<file path="src/rtl/square_motion_engine.sv">
// square_motion_engine
//   Moves four bouncing squares once per video frame. A rising edge on vsync
//   starts an update that steps objects 0..3 in consecutive cycles in private
//   working registers, then commits all positions to the outputs in a single
//   cycle so the renderer never sees a half-updated frame.
//
// Ports
//   clk        pixel clock
//   reset      asynchronous active-high reset
//   vsync      frame sync, synchronous to clk
//   enable     motion enable; low ignores frame ticks (positions freeze)
//   x_pos      4 x 10-bit left-edge X, object i in [10i+9:10i]
//   y_pos      4 x 10-bit top-edge Y, same packing
//   frame_done one-cycle pulse when new positions are committed
//   busy       high while an update (UPDATE or COMMIT) is in progress
//   overrun    one-cycle pulse when a frame tick arrives while busy
//   frame_cnt  committed-frame counter, wraps 255 -> 0
module square_motion_engine #(
    parameter int H_ACTIVE = 640,
    parameter int V_ACTIVE = 480,
    parameter int SIZE     = 80
) (
    input  logic        clk,
    input  logic        reset,
    input  logic        vsync,
    input  logic        enable,
    output logic [39:0] x_pos,
    output logic [39:0] y_pos,
    output logic        frame_done,
    output logic        busy,
    output logic        overrun,
    output logic [7:0]  frame_cnt
);

    localparam logic [10:0] MAX_X = 11'(H_ACTIVE - SIZE);
    localparam logic [10:0] MAX_Y = 11'(V_ACTIVE - SIZE);

    // Packed {obj3, obj2, obj1, obj0}
    localparam logic [3:0][9:0] RST_X  = {10'd40,  10'd100, 10'd120, 10'd0};
    localparam logic [3:0][9:0] RST_Y  = {10'd200, 10'd400, 10'd300, 10'd300};
    localparam logic [3:0]      RST_DX = 4'b1110;
    localparam logic [3:0]      RST_DY = 4'b1101;

    typedef enum logic [1:0] {IDLE, UPDATE, COMMIT} state_t;

    state_t          state;
    logic            vsync_q;
    logic [1:0]      idx;
    logic [3:0][9:0] wx;
    logic [3:0][9:0] wy;
    logic [3:0]      dx;
    logic [3:0]      dy;

    logic            tick;
    logic [9:0]      step_x;
    logic [9:0]      step_y;
    logic [10:0]     nx;    // {new_dir, new_pos}
    logic [10:0]     ny;

    // One axis of one object. The sum is formed in 11 bits so a step near
    // the top of the 10-bit range cannot wrap before the clamp comparison.
    function automatic logic [10:0] axis_step(input logic [9:0]  pos,
                                              input logic [9:0]  step,
                                              input logic [10:0] max,
                                              input logic        dir);
        logic [10:0] sum;
        sum = {1'b0, pos} + {1'b0, step};
        if (dir) begin
            if (sum >= max) axis_step = {1'b0, max[9:0]};
            else            axis_step = {1'b1, sum[9:0]};
        end else begin
            if (pos <= step) axis_step = {1'b1, 10'd0};
            else             axis_step = {1'b0, pos - step};
        end
    endfunction

    assign tick = vsync && !vsync_q;

    always_comb begin
        step_x = 10'd7 + {8'd0, idx};
        step_y = 10'd6 + {8'd0, idx};
        nx     = axis_step(wx[idx], step_x, MAX_X, dx[idx]);
        ny     = axis_step(wy[idx], step_y, MAX_Y, dy[idx]);
    end

    always_ff @(posedge clk or posedge reset) begin
        if (reset) begin
            state      <= IDLE;
            vsync_q    <= 1'b0;
            idx        <= '0;
            wx         <= RST_X;
            wy         <= RST_Y;
            dx         <= RST_DX;
            dy         <= RST_DY;
            x_pos      <= RST_X;
            y_pos      <= RST_Y;
            frame_done <= 1'b0;
            busy       <= 1'b0;
            overrun    <= 1'b0;
            frame_cnt  <= '0;
        end else begin
            vsync_q    <= vsync;
            frame_done <= 1'b0;
            overrun    <= 1'b0;
            case (state)
                IDLE: begin
                    if (tick && enable) begin
                        state <= UPDATE;
                        busy  <= 1'b1;
                        idx   <= '0;
                    end
                end
                UPDATE: begin
                    if (tick) overrun <= 1'b1;
                    wx[idx] <= nx[9:0];
                    dx[idx] <= nx[10];
                    wy[idx] <= ny[9:0];
                    dy[idx] <= ny[10];
                    idx     <= idx + 2'd1;
                    if (idx == 2'd3) state <= COMMIT;
                end
                COMMIT: begin
                    if (tick) overrun <= 1'b1;
                    x_pos      <= wx;
                    y_pos      <= wy;
                    frame_done <= 1'b1;
                    frame_cnt  <= frame_cnt + 8'd1;
                    busy       <= 1'b0;
                    state      <= IDLE;
                end
                default: begin
                    state <= IDLE;
                    busy  <= 1'b0;
                end
            endcase
        end
    end

endmodule

</file>
<file path="config.mk">
export PLATFORM = ihp-sg13g2
export DESIGN_NAME = square_motion_engine
export DESIGN_NICKNAME = d
export VERILOG_FILES = /design/src/rtl/square_motion_engine.sv
export SDC_FILE = /design/constraint.sdc
export NUM_CORES = 1
export LEC_CHECK = 0
export ABC_AREA = 1
export BUFFER_PORTS_ARGS = -buffer_cell sg13g2_buf_2
export CORE_UTILIZATION = 35
export CTS_BUF_LIST = sg13g2_buf_4 sg13g2_buf_8
export DETAILED_ROUTE_END_ITERATION = 8
export GPL_TIMING_DRIVEN = 0
export PLACE_DENSITY = 0.65
export SLEW_MARGIN = 20
export SYNTH_ARGS = -nofsm -noshare
export SYNTH_HDL_FRONTEND = slang
export SYNTH_SLANG_ARGS = --single-unit
export TNS_END_PERCENT = 100
</file>
<file path="constraint.sdc">
create_clock -name clk -period 7.91 [get_ports clk]
set_input_delay 1.582 -clock clk [delete_from_list [all_inputs] [get_ports clk]]
set_output_delay 1.582 -clock clk [all_outputs]
set_load 0.01 [all_outputs]
</file>
* Word level (Yosys, flattened, before mapping) *
Index checks and enable logic that the tools add are counted.

storage, ports and cells
  flip-flop bits (word level) = 184
  logic and storage cells = 81

cells by class
  eq/ne operators = 5
  add/sub/neg operators = 8
  reductions and logical operators = 10
  mux-type cells = 32
  bitwise gates (word level) = 1
  $lt $le $gt $ge = 6

operators with widths
  operator                                                                               count
  40-bit bitwise mux                                                                     2
  11-bit 2-to-1 mux                                                                      6
  10-bit binary-select mux with 2-bit select                                             2
  10-bit 2-to-1 mux                                                                      3
  10-bit by 4-bit adder with 11-bit output                                               2
  10-bit demux with 2-bit select                                                         1
  10-bit by 4-bit <= comparator with 1-bit output                                        2
  10-bit by 4-bit subtractor with 10-bit output                                          2
  11-bit by 10-bit greater-or-equal comparator with 1-bit output, second input constant  1
  11-bit by 9-bit greater-or-equal comparator with 1-bit output, second input constant   1
  3-bit by 2-bit adder with 4-bit output, first input constant                           2
  8-bit by 1-bit adder with 8-bit output, second input constant                          1
  4-bit bitwise mux                                                                      2
  2-bit case mux with 2 select lines                                                     2
  1-bit 2-to-1 mux                                                                       7
  2-bit 2-to-1 mux                                                                       3
  2-bit AND reduction                                                                    3
  1-bit binary-select mux with 2-bit select                                              2
  2-bit == test, second input constant                                                   2
  2-bit != test, second input constant                                                   2
  1-bit logical AND                                                                      3
  2-bit by 3-bit < comparator with 1-bit output, second input constant                   1
  2-bit by 1-bit adder with 2-bit output, second input constant                          1
  1-bit demux with 2-bit select                                                          1
  8 further kinds                                                                        8

* Longest topological paths before layout *
Gate-level depths: netlist of run 1.

  depth after elaboration = 7
  gate-level depth with buffers = 24
  gate-level depth less buffers = 22

* Least setup slack after synthesis of run 1 *
OpenSTA, ideal clock, no wires.

  path kind = input to register
  from = input vsync
  to = register idx[0]
  buffers on the path = 0
  library setup time = 123 ps
  stages on the path = 6
  data arrival time = 1,916 ps
  slack = 5,872 ps
  cells stage by stage = nand2b_1 -> nand2b_1 -> nand3_1 -> nand2_1 -> inv_1 -> a21oi_1

on the way
  longest elaborated chain between the ends = 4

ends and longest elaborated chain
  item                           line  RTL
  start: declaration             25    input logic vsync,
  1-bit logical AND              77    assign tick = vsync && !vsync_q;
  1-bit logical AND              107   if (tick && enable) begin
  2-bit != test (no line)        n/a
  2-bit AND reduction (no line)  n/a
  end signal: assignment         119   idx <= idx + 2'd1;
  end: declaration               48    logic [1:0] idx;

No other way between the ends.
A chain may end at the register's enable or synchronous reset.

* Worst setup path after layout of run 1 *
  from = register idx[0]
  to = register wx[3] in the netlist's numbering

on the way
  longest elaborated chain between the ends = 7
  elaborated cells on any way between the ends = 18
  those cells by class = add/sub: 3; order compare: 4; mux: 10; reduce/logical: 1

ends and longest elaborated chain
  item                                                                              line  RTL
  branches (longest 6 deep; another with 10-bit by 4-bit adder with 11-bit output)  n/a
  40-bit bitwise mux *                                                              115   wx[idx] <= nx[9:0];
  end signal: indexed assignment                                                    115
  end: declaration                                                                  49    logic [3:0][9:0] wx;

Every way passes the cells marked *. The select of a mux whose other input is x is not followed.

==> impl_results.md, run 1 <==
* Status: finished, violations left
* Failing checks: max-fanout violations
* Final-report setup violation count at 0
* DR WL Metal4 at roughly 1600 um
* Leakage power at around 1800 nW
* WL Metal3 at between 15,000 and 20,000 um
* Post-route clock period utilization at roughly 36%
* Wire per inst at between 30 and 40 um
* NetSw at ~1.5 mW
* Final Hold Fails at 0
* Synth Instances at 1,041
* Setup ws final at between 5 and 6 ns
* Largest net degree at the start of global routing at 17
* CTS Hold Buffers Added at 0
* Share of post-route cells with drive strength above 1 at 20.0%
* Synth-to-layout area growth at 15.8%
* Worst Setup SP: idx[0]$_DFFE_PP0P_
* DIE AREA at 63,600 um2
* I/O pin cnt at 95
* Setup Crit Path Kind: reg -> reg
* Placed Cells at 1,211
* Antenna viol nets, final at 0
* First-pass DRT Iterations at 5
* Worst-margin pin slew at 0.358 ns
* Combinational Power Share at about 40%
* Nets@finish at around 1,300
* Yosys cell types at 34
* Worst EP arrival at between 3 and 4 ns
* # DRC at 0
* First-pass GRT wire length at around 59,000 um
* Total power at between 4 and 5 mW
* Root buffer cell: buf_8
* RSZ-0062 raised after global routing: no
* Vias in the first global route at around 8,000
* Final-layout fill cell count at 2,897
* PostCTS Resize Cnt at 0
* All-Layer GR Usage at 8.26%
* CP Max Fanout at 8
* Synthesized net count at around 1,000
* Minimum clock period at ~2.8 ns
* CP startpoint kind: register
* Vias per cell at about 6
* Clock power share at between 15 and 20%
* Most frequent cells in the layout: nand2_1 (227), dfrbpq_1 (184), inv_1 (126)
* Clk slew on worst S/H paths at approximately 0.030 ns
* Reg area at roughly 9000 um2
* Dpl ws at 5.07 ns
* Hold Crit Start: frame_cnt[7]$_DFFE_PP0P_
* VDD IR-drop max at between 0.007 and 0.008 V
* H-tree levels at 5
* Initial Util at around 35%
* Die W at around 250 um
* Pwr Density at ~230 nW/um2
* Worst path slowest cell: a221oi_1
* Cell Chain, Critical Path: buf_16, buf_1, nor2_2, buf_8, buf_1, a221oi_1, nand2_2, inv_2, nor2_2, a21oi_2, nor2_2, nor2b_2, nand3_1, nand2b_2, nand2b_2, buf_8, buf_1, nand3_1, nand2_2, nand2_1, nand2_1
* Most common cell after layout, fill and taps aside: nand2_1
* Metal2 Routed Length at 18,800 um
* # Taps at 0
* Worst hold path type: reg -> reg
* Routed WL at about 40,000 um
* Crit path capture type: register
* Seq pwr share at between 40% and 50%
* CTS tree: built
* Initial antenna violation count at 0
* Chip height at 252 um
* Clk_skew at roughly 0.015 ns
* Clock tree buffer depth at 3
* Syn Area/Cell at roughly 16 um2
* Synth Warn # at 1
* Flops & latches, synth at between 150 and 200
* Row count at 57
* Relative slew margins at a little under nine tenths
* Total CTS buffers at a little under 50
* Sequential share of the synthesized area at a little over half
* Max_cap viols at 0
* DR vias at between 7,000 and 8,000
* Clock Sinks at between 150 and 200
* Mapped Area at around 17,000 um2
* Skew-Pair Late Insertion Delay at ~0.31 ns
* Multi-input gate area at between 6000 and 7000 um2
* Max-fanout violation count at 1
* GP Congestion at between 0.4 and 0.5
* Achievable Freq at between 0.3 and 0.4 GHz
* Number of port buffers at between 90 and 100
* DRT iter0 DRCs at around 430
* Antenna cell count at 0
* Layout Cells excl Fill at 1,268
* Max incr delay on CP at between 0.3 and 0.4 ns
* Grt ovf at 0
* Fin Hold WS at 0.282 ns
* Core area at 46,600 um2
* P_int at roughly 2.9 mW
* Final Max Slew Viols at 0
* Reg-to-Reg Start: idx[0]$_DFFE_PP0P_
* Critical Path RT at ~8.1 ns
* TNS Setup at 0 ns
* Post-CTS setup buffers at 0
* Detailed placement HPWL at between 30,000 and 40,000 um
* Switch share at around a third
[worst max-delay path, delay by kind of cell (launching register included)]
family | cells | cell delay [ns]
simple gates | 12 | 1.13
buf+inv | 7 | 0.96
compound gates | 2 | 0.43
flops | 1 | 0.23
[final cells by class]
cell class	count	area share, %
multi-input cells	682	32.5
clock inverters	8	0.228
repair buffers	170	7.35
clock buffers	49	6.05
inverters	124	3.83
flip-flops and latches	184	47.2
plain buffers	51	2.86
[sequential cells by signal, indices dropped and copies added (netlist names), 4 cells and up]
signal,flops
wy,40
frame_cnt,8
wx,40
dy,4
dx,4
x_pos,40
y_pos,40
[final timing paths]
check / to / slack (ns) / depth (start not counted)
worst min register to register: frame_cnt[7]$_DFFE_PP0P_ / 0.28 / 1
worst max register to register: wx[3]$_DFFE_PP0P_ / 5.06 / 21
max in group asynchronous: x_pos[2]$_DFFE_PP0P_ / 5.41 / 6
worst min-delay path: frame_cnt[7]$_DFFE_PP0P_ / 0.28 / 1
min in group asynchronous: wy[38]$_DFFE_PP0P_ / 1.87 / 4
worst max-delay path: wx[3]$_DFFE_PP0P_ / 5.06 / 21
[cell families after synthesis]
| logic type | count (synthesis) | share of synthesized area, % |
|---|---|---|
| flops | 184 | 54.6 |
| xor+xnor | 26 | 2.29 |
| mux | 15 | 1.65 |
| buf+inv | 175 | 7.74 |
| compound gates | 157 | 9.25 |
| simple gates | 484 | 24.5 |
[synthesized netlist by cell type (all sizes together)]
| cell type | number | area [um2] |
|---|---|---|
| a221oi | 3 | 43.5 |
| mux2 | 15 | 272 |
| o21ai | 49 | 445 |
| a21o | 2 | 27.2 |
| xnor2 | 23 | 334 |
| nor2b | 10 | 102 |
| nor2 | 103 | 806 |
| buf | 51 | 546 |
| nand2b | 10 | 107 |
| a22oi | 19 | 206 |
| nand4 | 4 | 43.5 |
| and2 | 3 | 27.2 |
| nand3 | 48 | 435 |
| a21oi | 84 | 806 |
| xor2 | 3 | 43.5 |
| nor3 | 7 | 63.5 |
| nand3b | 5 | 63.5 |
| inv | 124 | 731 |
| dfrbpq | 184 | 9010 |
| and3 | 10 | 127 |
| nand2 | 284 | 2270 |
[power groups by stage]
stage / sequential (mW) / combinational (mW) / clock [mW]
after floorplan: 1.95 / 1.15 / 0
after global placement: 1.96 / 1.68 / 0
after detailed placement: 1.95 / 1.76 / 0
after CTS: 1.94 / 1.78 / 0.733
after global routing: 1.96 / 1.96 / 0.773
final: 1.93 / 1.78 / 0.732
[through the flow]
step	utilization, %	instance area (um2)
finish	41.0	19100
CTS	41.0	19100
floorplan	-	16500
global placement	37.2	17400
global route	41.0	19100
detailed placement	38.4	17900
[metal layers]
metal   vias to the layer above  global-route usage [%]  share of wire (%)
Metal4                        2                   0.108                4.1
Metal1                     3923                       -                  -
Metal2                     3611                    19.1                 47
Metal3                      230                    14.3                 49
Metal5                        -                       0               0.11
No activity file was read; power rests on OpenSTA's default activity.
==> inputs of run 2 (changes only) <==
==> constraint.sdc (replaced) <==
create_clock -name clk -period 3 [get_ports clk]
set_input_delay 0.6 -clock clk [delete_from_list [all_inputs] [get_ports clk]]
set_output_delay 0.6 -clock clk [all_outputs]
set_load 0.01 [all_outputs]
==> impl_results.md, run 2 (synthesized netlist as in run 1, its figures left out) <==
* Synth-to-layout area growth at 15.9%
* RSZ-0062 raised after global routing: no
* Placed Cells at 1,212 (+0.083%)
* Detailed placement HPWL at 31,400 um (+0.18%)
* Wire per inst at 31.7 um (+1.1%)
* Worst-margin pin slew at 0.332 ns (-0.0257 ns)
* Achievable Freq at 0.361 GHz (+2.8%)
* Vias per cell at 6.11 (-0.31%)
* GP Congestion at 0.484 (-0.76%)
* Layout Cells excl Fill at 1,270 (+0.16%)
* Final Max Slew Viols at 0 (unchanged)
* Initial Util at 35.4% (unchanged)
* Most frequent cells in the layout: nand2_1 (227), dfrbpq_1 (184), inv_1 (125)
* Multi-input gate area at 6220 um2 (unchanged)
* Critical Path RT at 3.18 ns (-4.91 ns)
* Setup Crit Path Kind: reg -> reg
* Nets@finish at 1,268 (+0.16%)
* Clk_skew at 0.00878 ns (-0.00649 ns)
* Initial antenna violation count at 0 (unchanged)
* Largest net degree at the start of global routing at 17 (unchanged)
* Fin Hold WS at 0.280 ns (-0.00139 ns)
* Worst hold path type: reg -> reg
* Leakage power at 1820 nW (-0.34%)
* # Taps at 0 (unchanged)
* Final-report setup violation count at 0 (unchanged)
* Routed WL at 40,300 um (+1.2%)
* Antenna cell count at 0 (unchanged)
* Final-layout fill cell count at 2,915 (+0.62%)
* VDD IR-drop max at 0.0282 V (+270%)
* Relative slew margins at 86.8% (+1.0 points)
* CP startpoint kind: register
* Max_cap viols at 0 (unchanged)
* CTS Hold Buffers Added at 0 (unchanged)
* Antenna viol nets, final at 0 (unchanged)
* All-Layer GR Usage at 8.38% (+0.12 points)
* Row count at 57 (unchanged)
* Final Hold Fails at 0 (unchanged)
* Post-DP Area at 17,900 um2 (about the same)
* Pwr Density at 613 nW/um2 (+160%)
* # DRC at 0 (unchanged)
* Share of post-route cells with drive strength above 1 at 20.3% (+0.28 points)
* CP Max Fanout at 8 (unchanged)
* First-pass GRT wire length at 59,800 um (+1.0%)
* Worst EP arrival at 2.96 ns (-0.07 ns)
* First-pass DRT Iterations at 5 (unchanged)
* Clk slew on worst S/H paths at 0.03 ns (about the same)
* Number of port buffers at 94 (unchanged)
* DIE AREA at 63,600 um2 (unchanged)
* I/O pin cnt at 95 (unchanged)
* Worst Setup SP: idx[0]$_DFFE_PP0P_
* Reg-to-Reg Start: idx[0]$_DFFE_PP0P_
* Failing checks: max-fanout violations
* DR vias at 7,754 (-0.15%)
* Total CTS buffers at 49 (unchanged)
* DRT iter0 DRCs at 463 (+7.9%)
* Reg area at 9010 um2 (unchanged)
* Chip height at 252 um (unchanged)
* Status: finished, violations left
* Clock Sinks at 184 (unchanged)
* Clock tree buffer depth at 3 (unchanged)
* Vias in the first global route at 8,027 (+0.65%)
* H-tree levels at 5 (unchanged)
* Final instance area at 19,100 um2 (+0.11%)
* Max-fanout violation count at 1 (unchanged)
* Root buffer cell: buf_8
* Post-route clock period utilization at 92.4% (+56 points)
* Grt ovf at 0 (unchanged)
* Skew-Pair Late Insertion Delay at 0.31 ns (about the same)
* Core area at 46,600 um2 (unchanged)
* Most common cell after layout, fill and taps aside: nand2_1
* CTS tree: built
* Die W at 252 um (unchanged)
* Crit path capture type: register
* Minimum clock period at 2.77 ns (-0.0767 ns)
* Hold Crit Start: frame_cnt[7]$_DFFE_PP0P_
## run 2: cell types whose count changed in the layout (fill, tap and decap cells not counted)
cell,change
buf_1,-1
inv_1,-1
inv_2,+1
buf_2,+3
## run 2: worst paths after layout
kind / endpoint / slack, ns / cells after the start
worst min register to register: frame_cnt[7]$_DFFE_PP0P_ / 0.28 / 1
min in group asynchronous: wy[1]$_DFFE_PP0P_ / 0.76 / 3
worst max register to register: wx[3]$_DFFE_PP0P_ / 0.23 / 24
max in group asynchronous: y_pos[11]$_DFFE_PP0P_ / 1.43 / 6
worst min-delay path: frame_cnt[7]$_DFFE_PP0P_ / 0.28 / 1
worst max-delay path: wx[3]$_DFFE_PP0P_ / 0.23 / 24
## run 2: power by group
part	switching [mW]	internal (mW)
Sequential	0.351	4.74
Clock	0.717	1.20
Combinational	2.99	1.72
## run 2: area by class of cell
type | count | area share [%]
timing repair buffer | 172 | 7.44
clock buffer | 49 | 6.04
clock inverter | 8 | 0.228
multi-input combinational | 682 | 32.5
buffer | 51 | 2.85
sequential | 184 | 47.1
inverter | 124 | 3.83
## run 2: timing repair
action | CTS | global route
endpoints found under the setup margin | 0 | 28
gates resized for setup | 0 | 3
setup buffers | 0 | 1
## run 2: stage by stage
stage               total power [mW]  setup TNS, ns  setup slack (ns)  utilization (%)
floorplan                       8.15              0             0.604                -
global route                    12.4              0           0.00535             41.0
global placement                9.57         -19.70            -0.179             37.2
finish                          11.7              0             0.227             41.0
detailed placement              9.79              0             0.157             38.4
CTS                             11.7              0             0.146             41.0
## run 2: routing by layer
metal | global-route usage [%] | vias to the layer above | wire length (um)
Metal5 | 0 | - | 83
Metal4 | 0.413 | 13 | 2090
Metal3 | 14.9 | 259 | 20000
Metal2 | 18.5 | 3582 | 18100
Metal1 | - | 3900 | -
## run 2: worst max-delay path: stages, from the launching register on
cell      delay [ns]
dfrbpq_1        0.23
buf_16          0.10
buf_1           0.20
nor2_2          0.09
buf_8           0.10
buf_2           0.17
inv_8           0.06
nor2_1          0.04
nor2_2          0.06
nand2_2         0.08
xnor2_1         0.19
a21oi_2         0.13
nor2_2          0.06
a21oi_2         0.08
nor2_2          0.05
nor2b_2         0.12
nand3_1         0.18
nand2b_2        0.06
nand2b_2        0.06
buf_8           0.08
buf_1           0.17
nand3_1         0.09
nand2_2         0.13
nand2_1         0.06
nand2_1         0.05
